### src/rtl/pwm_burst_pkg.sv
// rtl/pwm_burst_pkg.sv - shared types and register map constants for pwm_burst
// Purpose: FSM state encoding, register offsets, CTRL bit positions and
//          parameter defaults used by pwm_burst and its edge detector.
// Ports:   none (package).
package pwm_burst_pkg;

  typedef enum logic [1:0] {
    ST_IDLE = 2'd0,
    ST_ARM  = 2'd1,
    ST_RUN  = 2'd2,
    ST_DONE = 2'd3
  } state_t;

  localparam int         CNT_W_DEF     = 32;
  localparam logic [7:0] ADDR_BASE_DEF = 8'h50;
  localparam logic [7:0] REG_WINDOW    = 8'd10;

  localparam logic [7:0] OFF_CTRL   = 8'd0;
  localparam logic [7:0] OFF_STATUS = 8'd1;
  localparam logic [7:0] OFF_LEN0   = 8'd2;
  localparam logic [7:0] OFF_LEN3   = 8'd5;
  localparam logic [7:0] OFF_SENT0  = 8'd6;
  localparam logic [7:0] OFF_SENT3  = 8'd9;

  localparam int CTRL_START = 0;
  localparam int CTRL_ABORT = 1;
  localparam int CTRL_CONT  = 2;

endpackage

### src/rtl/pwm_burst_edge.sv
// rtl/pwm_burst_edge.sv - one-cycle delay register with rise/fall strobes
// Purpose: registers i_d once and derives single-cycle edge strobes from
//          the current input against its delayed copy.
// Ports:   clk, res_n  - clock, async active-low reset
//          i_d         - input level (same clock domain)
//          o_q         - i_d delayed by one cycle
//          o_rise      - i_d & ~o_q
//          o_fall      - ~i_d & o_q
module pwm_burst_edge (
  input  logic clk,
  input  logic res_n,
  input  logic i_d,
  output logic o_q,
  output logic o_rise,
  output logic o_fall
);

  logic r_q;

  always_ff @(posedge clk or negedge res_n) begin
    if (!res_n) begin
      r_q <= 1'b0;
    end else begin
      r_q <= i_d;
    end
  end

  assign o_q    = r_q;
  assign o_rise = i_d & ~r_q;
  assign o_fall = ~i_d & r_q;

endmodule

### src/rtl/pwm_burst.sv
// rtl/pwm_burst.sv - gates a PWM waveform into bursts of N whole pulses
// Purpose: forwards complete pwm_in pulses to pulse_out, either exactly LEN
//          of them per start event or continuously until aborted, with a
//          byte-wide register window for control, length and pulse count.
// Ports:   clk, res_n        - clock, async active-low reset
//          addr, data_in, we - register bus (one byte per cycle)
//          data_out          - registered read data
//          pwm_in            - source waveform
//          trig              - external start level (rising edge starts)
//          pulse_out         - gated waveform, one cycle behind pwm_in
//          busy, done        - status (done is sticky until next start)
module pwm_burst
  import pwm_burst_pkg::*;
#(
  parameter logic [7:0] ADDR_BASE = ADDR_BASE_DEF,
  parameter int         CNT_W     = CNT_W_DEF
) (
  input  logic       clk,
  input  logic       res_n,
  input  logic [7:0] addr,
  input  logic [7:0] data_in,
  input  logic       we,
  output logic [7:0] data_out,
  input  logic       pwm_in,
  input  logic       trig,
  output logic       pulse_out,
  output logic       busy,
  output logic       done
);

  state_t             r_state;
  logic [31:0]        r_len;
  logic [CNT_W-1:0]   r_len_q;
  logic [CNT_W-1:0]   r_sent;
  logic               r_cont;
  logic               r_gate;
  logic               r_ovf;
  logic               r_done;
  logic               r_busy;
  logic               r_pulse;
  logic [7:0]         r_data_out;

  logic               w_pwm_q, w_pwm_rise, w_pwm_fall;
  logic               w_trig_q, w_trig_rise, w_trig_fall;
  logic               w_unused;

  logic [7:0]         w_off;
  logic               w_in_win;
  logic               w_wr;
  logic               w_ctrl_wr;
  logic               w_start;
  logic               w_abort;
  logic               w_cont_nxt;
  logic [1:0]         w_byte_sel;
  logic               w_is_len;
  logic               w_is_sent;
  logic [31:0]        w_sent32;
  logic [7:0]         w_rd_byte;
  logic [CNT_W-1:0]   w_sent_inc;
  logic               w_gate_eff;

  pwm_burst_edge u_pwm_edge (
    .clk    (clk),
    .res_n  (res_n),
    .i_d    (pwm_in),
    .o_q    (w_pwm_q),
    .o_rise (w_pwm_rise),
    .o_fall (w_pwm_fall)
  );

  pwm_burst_edge u_trig_edge (
    .clk    (clk),
    .res_n  (res_n),
    .i_d    (trig),
    .o_q    (w_trig_q),
    .o_rise (w_trig_rise),
    .o_fall (w_trig_fall)
  );

  assign w_unused = &{1'b0, w_pwm_q, w_trig_q, w_trig_fall};

  // Register decode
  assign w_off      = addr - ADDR_BASE;
  assign w_in_win   = (addr >= ADDR_BASE) && (w_off < REG_WINDOW);
  assign w_wr       = we && w_in_win;
  assign w_ctrl_wr  = w_wr && (w_off == OFF_CTRL);
  assign w_abort    = w_ctrl_wr && data_in[CTRL_ABORT];
  assign w_start    = (w_ctrl_wr && data_in[CTRL_START]) || w_trig_rise;
  // A CTRL write carrying START|CONT must start in continuous mode.
  assign w_cont_nxt = w_ctrl_wr ? data_in[CTRL_CONT] : r_cont;

  // LEN (offsets 2..5) and SENT (6..9) share the same low-bit byte index.
  assign w_byte_sel = w_off[1:0] - 2'd2;
  assign w_is_len   = (w_off >= OFF_LEN0) && (w_off <= OFF_LEN3);
  assign w_is_sent  = (w_off >= OFF_SENT0) && (w_off <= OFF_SENT3);
  assign w_sent32   = 32'(r_sent);

  always_comb begin
    w_rd_byte = 8'h00;
    if (w_off == OFF_CTRL) begin
      w_rd_byte = {5'b0, r_cont, 2'b00};
    end else if (w_off == OFF_STATUS) begin
      w_rd_byte = {5'b0, r_ovf, r_done, r_busy};
    end else if (w_is_len) begin
      w_rd_byte = r_len[{w_byte_sel, 3'b000} +: 8];
    end else if (w_is_sent) begin
      w_rd_byte = w_sent32[{w_byte_sel, 3'b000} +: 8];
    end
  end

  always_ff @(posedge clk or negedge res_n) begin
    if (!res_n) begin
      r_data_out <= 8'h00;
      r_len      <= 32'h0;
      r_cont     <= 1'b0;
    end else begin
      if (w_in_win) begin
        r_data_out <= w_rd_byte;
      end
      if (w_ctrl_wr) begin
        r_cont <= data_in[CTRL_CONT];
      end
      if (w_wr && w_is_len) begin
        r_len[{w_byte_sel, 3'b000} +: 8] <= data_in;
      end
    end
  end

  // Burst engine
  assign w_sent_inc = r_sent + {{(CNT_W-1){1'b0}}, 1'b1};

  // The gate decision is made on the rising edge so a pulse is either
  // forwarded whole or not at all; the fall always closes it.
  always_comb begin
    w_gate_eff = r_gate;
    if (w_pwm_rise) begin
      w_gate_eff = r_cont || (r_sent < r_len_q);
    end else if (w_pwm_fall) begin
      w_gate_eff = 1'b0;
    end
  end

  always_ff @(posedge clk or negedge res_n) begin
    if (!res_n) begin
      r_state <= ST_IDLE;
      r_len_q <= '0;
      r_sent  <= '0;
      r_gate  <= 1'b0;
      r_ovf   <= 1'b0;
      r_done  <= 1'b0;
      r_busy  <= 1'b0;
      r_pulse <= 1'b0;
    end else if (w_abort) begin
      r_state <= ST_IDLE;
      r_gate  <= 1'b0;
      r_busy  <= 1'b0;
      r_pulse <= 1'b0;
    end else begin
      case (r_state)
        ST_IDLE: begin
          r_pulse <= 1'b0;
          if (w_start) begin
            r_len_q <= r_len[CNT_W-1:0];
            r_sent  <= '0;
            r_done  <= 1'b0;
            r_ovf   <= 1'b0;
            r_gate  <= 1'b0;
            if ((r_len[CNT_W-1:0] == '0) && !w_cont_nxt) begin
              r_state <= ST_DONE;
            end else begin
              r_state <= ST_ARM;
              r_busy  <= 1'b1;
            end
          end
        end
        ST_ARM: begin
          // Never join a pulse already in progress.
          if (!pwm_in) begin
            r_state <= ST_RUN;
          end
        end
        ST_RUN: begin
          r_pulse <= pwm_in & w_gate_eff;
          r_gate  <= w_gate_eff;
          if (w_pwm_fall && r_gate) begin
            if (&r_sent) begin
              r_ovf <= 1'b1;
            end else begin
              r_sent <= w_sent_inc;
              if (&w_sent_inc) begin
                r_ovf <= 1'b1;
              end
            end
            if (!r_cont && (w_sent_inc == r_len_q)) begin
              r_state <= ST_DONE;
              r_busy  <= 1'b0;
            end
          end
        end
        ST_DONE: begin
          r_done  <= 1'b1;
          r_pulse <= 1'b0;
          r_state <= ST_IDLE;
        end
        default: begin
          r_state <= ST_IDLE;
        end
      endcase
    end
  end

  assign data_out  = r_data_out;
  assign pulse_out = r_pulse;
  assign busy      = r_busy;
  assign done      = r_done;

endmodule

### config.mk
export PLATFORM = asap7
export DESIGN_NAME = pwm_burst
export DESIGN_NICKNAME = d
export VERILOG_FILES = /design/src/rtl/pwm_burst_pkg.sv /design/src/rtl/pwm_burst_edge.sv /design/src/rtl/pwm_burst.sv
export SDC_FILE = /design/constraint.sdc
export NUM_CORES = 1
export LEC_CHECK = 0
export ABC_AREA = 1
export BUFFER_PORTS_ARGS = -buffer_cell BUFx2_ASAP7_75t_R
export CAP_MARGIN = 20
export CORE_ASPECT_RATIO = 0.7
export CORE_UTILIZATION = 35
export CORNER = BC
export DETAILED_ROUTE_END_ITERATION = 8
export PLACE_DENSITY_LB_ADDON = 0.2
export SYNTH_ARGS = -nofsm -noshare
export SYNTH_HDL_FRONTEND = slang
export SYNTH_SLANG_ARGS = --single-unit
### constraint.sdc
# times in ps, capacitances in fF
create_clock -name clk -period 360 [get_ports clk]
set_input_delay 18 -clock clk [delete_from_list [all_inputs] [get_ports clk]]
set_output_delay 18 -clock clk [all_outputs]
set_load 1 [all_outputs]
==> metrics.yaml, run 1 <==
outcome: "complete, no violations"
final_cell_mix: "168 x NOR2x1, 149 x INVx1, 119 x NAND2x1"
p_int_w: 0.00144
tightest_slew_ps: 224
layout_worst_path_cycle_share_pct: 95.4
syn_area_um2: 130
slew_headroom_pct: 30.1
portBuffers: 31
die_h_um: 18.1
combPwrFrac_pct: 38.8
wl_m2_um: 1660
final_common_cell: "NOR2x1"
cts-root-buf: "BUFx8"
grt_max_degree: 63
grt_pass1_wl_um: 5180
initial_utilization_pct: 35.5
syn_avg_cell_area_um2: 0.127
r2r_cells: 14
critPathArrivalTime_ps: 387
via_per_inst: 7.28
crit_type: "reg -> reg"
placed_cells: 1262
startpoint_type: "flop"
skew_ps: 13.5
num-nets-final: 1223
grt-ovfl-total: 0
cts_resized: 0
sw_frac_of_total_pct: 38.7
ios: 32
gp_congestion: 0.627
endpoint_kind: "flop"
dr.pass1.iters: 3
fin_total_pwr_w: 0.00235
finalCriticalPeriod_ps: 343
cp_slowest_cell: "DFFASRHQNx1"
yosysSeqAreaShare_pct: 33.2
peakVddDrop_uv: 4990
drtIter0Drc: 195
tns_ps: 0
min_from: "data_in[3]"
diodes: 0
core-area_um2: 366
hold_viol: 0
yosysWarnings: 1
place_area_um2: 139
timing.rr.start: "r_sent[10]$_DFFE_PN0P_"
pre_cts_ws_ps: 33.8
power_frac_clock_pct: 33.8
dp_hpwl_um: 2820
min-delay-path-class: "in -> reg"
postSynthCellCount: 1025
synth_cell_types: 39
rsz0062_at_grt: "false"
die_area_um2: 454
maxCapViolCount: 0
fin_area_um2: 149
switchingPower_w: 0.000909
p_leak_nw: 81.4
track_usage_pct: 9.73
timing.fmax_mhz: 2910
drt-wirelength-per-cell_um: 2.69
r2r_slack_ps: 17
synth_seq_cells: 114
cts_tree: "built"
cp_max_fo: 7
clk_latency_ps: 68
p_per_area_nw_per_um2: 15800
finalSetupViolCount: 0
max_stage_delay_ps: 64
syn_to_final_growth_pct: 14.5
cts.path.max_buffers: 2
required_ps: 403
worstReg2RegEnd: "busy$_DFFE_PN0P_"
path_clk_slew_ps: 10
worstSetupEndpoint: "busy$_DFFE_PN0P_"
numClockSinks: 114
via_count: 9706
crit_start: "r_sent[10]$_DFFE_PN0P_"
finalNonFillerCells: 1333
htreeDepth: 4
die_width_um: 25.0
async_flop_share_pct: 100
wl_m4_um: 444
drive_gt1_share_pct: 22.5
antenna_left: 0
ys.flop_type: "DFFASRHQNx1"
drc: 0
finalMaxSlewViolations: 0
power_frac_seq_pct: 27.4
cts_setup_buffers: 0
wl_um: 3580
grt_pass1_vias: 8337
fp-row-count: 59
route.m3.wl_um: 1430
path_cells: "NOR2x1, NAND2x1, NOR2x1, NAND2x2, NOR2x2, NAND2x1, XOR2x2, NAND2x1, AOI21x1, INVx1, NOR2x1, AOI21x1, OAI21x1, NAND2x2"
timing.final.ws_setup_ps: 16.5
cts_buffers: 17
-- critical path: cells and delay by family (launching register included) --
kind / cells / cell delay, ps
xor+xnor: 1 / 28
flops: 1 / 64
simple gates: 9 / 160
buf+inv: 1 / 12
compound gates: 3 / 44
-- metal layers --
layer	GRT usage (%)	vias up	part of all wire (%)
M3	15.6	611	40
M6	0	0	0.028
M5	1.28	2	1.1
M4	4.10	60	12
M1	-	3519	-
M2	27.2	5514	46
M7	0	-	0
-- cell usage after synthesis (17+ instances only) --
master       count  area, um2
NOR2x1         168       14.7
INVx1          149       6.52
NAND2x1        119       10.4
DFFASRHQNx1    114       43.2
AO21x1          70       6.12
OAI21x1         59       6.88
BUFx2           39       2.84
AND3x1          33       2.89
XOR2x2          33       5.29
AO22x1          26       3.41
NAND3x1         25       4.01
XNOR2x2         24       3.85
AND2x2          23       2.01
OA21x2          19       1.94
AOI21x1         17       1.98
-- cell type report --
| cell class | count | area (um2) |
|---|---|---|
| Tap cell | 118 | 3.44 |
| Clock inverter | 11 | 1.28 |
| Clock buffer | 21 | 6.12 |
| Inverter | 152 | 6.71 |
| Timing Repair Buffer | 97 | 7.54 |
| Multi-Input combinational cell | 706 | 75.6 |
| Sequential cell | 114 | 43.2 |
| Tie cell | 114 | 4.99 |
| Fill cell | 1906 | 218 |
-- how the worst min path moves through the flow --
stage                                     end  cells past startpoint  slack, ps
finish                  r_len[19]$_DFFE_PN0P_                      4        0.9
global route            r_len[27]$_DFFE_PN0P_                      4          1
CTS                      r_len[0]$_DFFE_PN0P_                      4        0.2
detailed placement  u_trig_edge.o_q$_DFF_PN0_                      1         21
global placement    u_trig_edge.o_q$_DFF_PN0_                      1         20
floorplan                    busy$_DFFE_PN0P_                      0          1
-- registers in the layout, summed over array words and instances (netlist names) --
name and flops:
r_cont 1, busy 1, r_sent 32, u_trig_edge.o_q 1, pulse_out 1, r_ovf 1
r_len 32, r_gate 1, r_len_q 32, u_pwm_edge.o_q 1, r_state 2, done 1
data_out 8
-- kinds of logic after synthesis --
family | Yosys count | synth area share [%]
simple gates | 422 | 31.5
compound gates | 214 | 18.2
buf+inv | 204 | 8.62
flops | 114 | 33.2
xor+xnor | 58 | 7.16
fa+ha+maj | 12 | 1.21
other cells | 1 | 0.0336
-- power groups by stage --
stage | Combinational, W | Sequential (W) | Clock, W
global route | 0.000954 | 0.000649 | 0.000820
finish | 0.000912 | 0.000643 | 0.000794
CTS | 0.000912 | 0.000643 | 0.000800
global placement | 0.000900 | 0.000651 | 0
floorplan | 0.000788 | 0.000628 | 0
detailed placement | 0.000902 | 0.000650 | 0
-- per-stage QoR --
stage	util, %	hold slack [ps]
6_report	40.6	0.862
5_1_grt	40.6	1.46
4_1_cts	40.6	0.228
3_5_place_dp	37.8	20.5
3_3_place_gp	37.8	20.3
2_1_floorplan	-	1.10
-- timing repair --
action                     4_1_cts  5_1_grt
hold endpoints to repair       110        4
hold buffers                    38        1
setup endpoints to repair        0        0
Note: power is estimated with default switching activity, not from simulation.
==> inputs of run 2 (changes only) <==
--- a/config.mk
+++ b/config.mk
@@ -12,7 +12,7 @@
 export CORE_UTILIZATION = 35
 export CORNER = BC
 export DETAILED_ROUTE_END_ITERATION = 8
-export PLACE_DENSITY_LB_ADDON = 0.2
+export PLACE_DENSITY = 0.5
 export SYNTH_ARGS = -nofsm -noshare
 export SYNTH_HDL_FRONTEND = slang
 export SYNTH_SLANG_ARGS = --single-unit
==> run 2 against run 1 <==
Effect of this change: non-clock buffer count unchanged; via count up 0.72%; utilization up 0.28 points; sequential share of layout area down 0.20 points; wire length shrank 0.95%; power is 0.83% higher; combinational power about the same; clock-buffer cell count rose by 1; first-iteration DRC count is 1.5% lower.
==> metrics.yaml, run 2 (synthesis gave the netlist of run 1 again) <==
wl_um: 3550  # was 3580 um
cts_setup_buffers: 0  # unchanged
fp-row-count: 59  # unchanged
crit_start: "r_sent[5]$_DFFE_PN0P_"  # was r_sent[10]$_DFFE_PN0P_
diodes: 0  # unchanged
clk_latency_ps: 63  # was 68 ps
initial_utilization_pct: 35.5  # unchanged
numClockSinks: 114  # unchanged
dp_hpwl_um: 2790  # was 2820 um
syn_to_final_growth_pct: 15.3  # was 14.5%
drc: 0  # unchanged
reg.largest.list: "r_len: 32 flops, r_len_q: 32 flops, r_sent: 32 flops"  # unchanged
critPathArrivalTime_ps: 370  # was 387 ps
required_ps: 403  # about the same
ios: 32  # unchanged
antenna_left: 0  # unchanged
cts_buffers: 17  # unchanged
drt-wirelength-per-cell_um: 2.66  # was 2.69 um
grt_pass1_vias: 8167  # was 8337
placed_cells: 1261  # was 1262
path_clk_slew_ps: 10  # about the same
timing.fmax_mhz: 3060  # was 2910 MHz
slew_headroom_pct: 43.6  # was 30.1%
die_area_um2: 454  # unchanged
finalMaxSlewViolations: 0  # unchanged
power_frac_seq_pct: 27.1  # was 27.4%
crit_type: "reg -> reg"  # unchanged
skew_ps: 6.84  # was 13.5 ps
drive_gt1_share_pct: 22.5  # unchanged
power_frac_clock_pct: 34.4  # was 33.8%
finalCriticalPeriod_ps: 327  # was 343 ps
grt_max_degree: 115  # was 63
combPwrFrac_pct: 38.4  # was 38.8%
timing.rr.start: "r_sent[5]$_DFFE_PN0P_"  # was r_sent[10]$_DFFE_PN0P_
path_cells: "NOR2x1, NAND2x1, NOR2x2, NAND2x2, NOR2x2, NAND2x2, NOR2x1, INVx1, AO21x2, BUFx3, NAND2x1, OAI21x1"  # was NOR2x1, NAND2x1, NOR2x1, NAND2x2, NOR2x2, NAND2x1, XOR2x2, NAND2x1, AOI21x1, INVx1, NOR2x1, AOI21x1, OAI21x1, NAND2x2
finalNonFillerCells: 1333  # unchanged
cp_slowest_cell: "DFFASRHQNx1"  # unchanged
endpoint_kind: "flop"  # unchanged
grt-ovfl-total: 0  # unchanged
portBuffers: 31  # unchanged
cts_tree: "built"  # unchanged
cp_max_fo: 26  # was 7
grt_pass1_wl_um: 5060  # was 5180 um
finalSetupViolCount: 0  # unchanged
dr.pass1.iters: 3  # unchanged
max_stage_delay_ps: 53  # was 64 ps
final_cell_mix: "168 x NOR2x1, 149 x INVx1, 119 x NAND2x1"  # unchanged
layout_worst_path_cycle_share_pct: 90.8  # was 95.4%
startpoint_type: "flop"  # unchanged
cts-root-buf: "BUFx8"  # unchanged
final_common_cell: "NOR2x1"  # unchanged
switchingPower_w: 0.000904  # was 0.000909 W
min-delay-path-class: "in -> reg"  # unchanged
p_leak_nw: 82.3  # was 81.4 nW
drtIter0Drc: 192  # was 195
num-nets-final: 1223  # unchanged
cts.path.max_buffers: 2  # unchanged
hold_viol: 0  # unchanged
maxCapViolCount: 0  # unchanged
via_count: 9776  # was 9706
die_h_um: 18.1  # unchanged
p_per_area_nw_per_um2: 15800  # about the same
die_width_um: 25.0  # unchanged
num-fill-cells: 1918  # was 1906
whs_ps: 1.26  # was 0.862 ps
min_from: "data_in[2]"  # was data_in[3]
tightest_slew_ps: 180  # was 224 ps
core-area_um2: 366  # unchanged
track_usage_pct: 9.51  # was 9.73%
via_per_inst: 7.33  # was 7.28
htreeDepth: 4  # unchanged
outcome: "complete, no violations"  # unchanged
sw_frac_of_total_pct: 38.2  # was 38.7%
place_area_um2: 139  # about the same
peakVddDrop_uv: 4340  # was 4990 uV
p_int_w: 0.00146  # was 0.00144 W
gp_congestion: 0.611  # was 0.627
tns_ps: 0  # unchanged
fin_area_um2: 150  # was 149 um2
rsz0062_at_grt: "false"  # unchanged
==> run 2: per-stage QoR <==
stage	worst slack (ps)	util (%)	power [W]
floorplan	73.0	-	0.00142
global placement	47.0	37.9	0.00155
detailed placement	41.9	37.9	0.00155
CTS	36.6	40.8	0.00238
global route	22.1	40.9	0.00244
finish	33.0	40.9	0.00237
==> run 2: metal layers <==
| layer | track usage [%] | vias up | routed length [um] |
|---|---|---|---|
| M7 | 0 | - | 0 |
| M6 | 0 | 0 | 0 |
| M1 | - | 3520 | - |
| M2 | 26.4 | 5629 | 1670 |
| M3 | 15.8 | 565 | 1480 |
| M4 | 3.21 | 62 | 347 |
| M5 | 1.62 | 0 | 53 |
==> run 2: final timing paths <==
| check | end | cells past startpoint | slack [ps] |
|---|---|---|---|
| worst max-delay path | r_sent[0]$_DFFE_PN0P_ | 12 | 33 |
| max in group asynchronous | r_len[6]$_DFFE_PN0P_ | 6 | 254 |
| min in group asynchronous | r_sent[25]$_DFFE_PN0P_ | 5 | 3 |
| worst min-delay path | r_len[18]$_DFFE_PN0P_ | 4 | 1 |
| worst max register to register | r_sent[0]$_DFFE_PN0P_ | 12 | 33 |
| worst min register to register | r_ovf$_DFFE_PN0P_ | 1 | 40 |
==> run 2: power groups by stage <==
stage | Sequential [W] | Clock (W) | Combinational [W]
2_1_floorplan | 0.000628 | 0 | 0.000788
3_3_place_gp | 0.000652 | 0 | 0.000899
3_5_place_dp | 0.000651 | 0 | 0.000897
4_1_cts | 0.000644 | 0.000825 | 0.000907
5_1_grt | 0.000648 | 0.000842 | 0.000950
6_report | 0.000643 | 0.000816 | 0.000910
==> run 2: timing repair <==
action	4_1_cts	5_1_grt
endpoints found under the hold margin	95	17
gates resized for setup	0	0
hold buffers	37	2
==> run 2: cell type report <==
cell class	instances	area (um2)	area share [%]
Clock buffer	22	6.47	4.32
Tie cell	114	4.99	3.33
Clock inverter	10	1.60	1.07
Tap cell	118	3.44	2.29
Inverter	152	6.71	4.47
Sequential cell	114	43.2	28.8
Timing Repair Buffer	97	7.89	5.26
Multi-Input combinational cell	706	75.6	50.4
==> run 2: worst max-delay path, delay by kind of cell (launching register included) <==
kind	cells	cell delay, ps
and+or+nand+nor	8	161
DFF	1	53
buffers and inverters	2	50
AOI/OAI and AO/OA	2	29
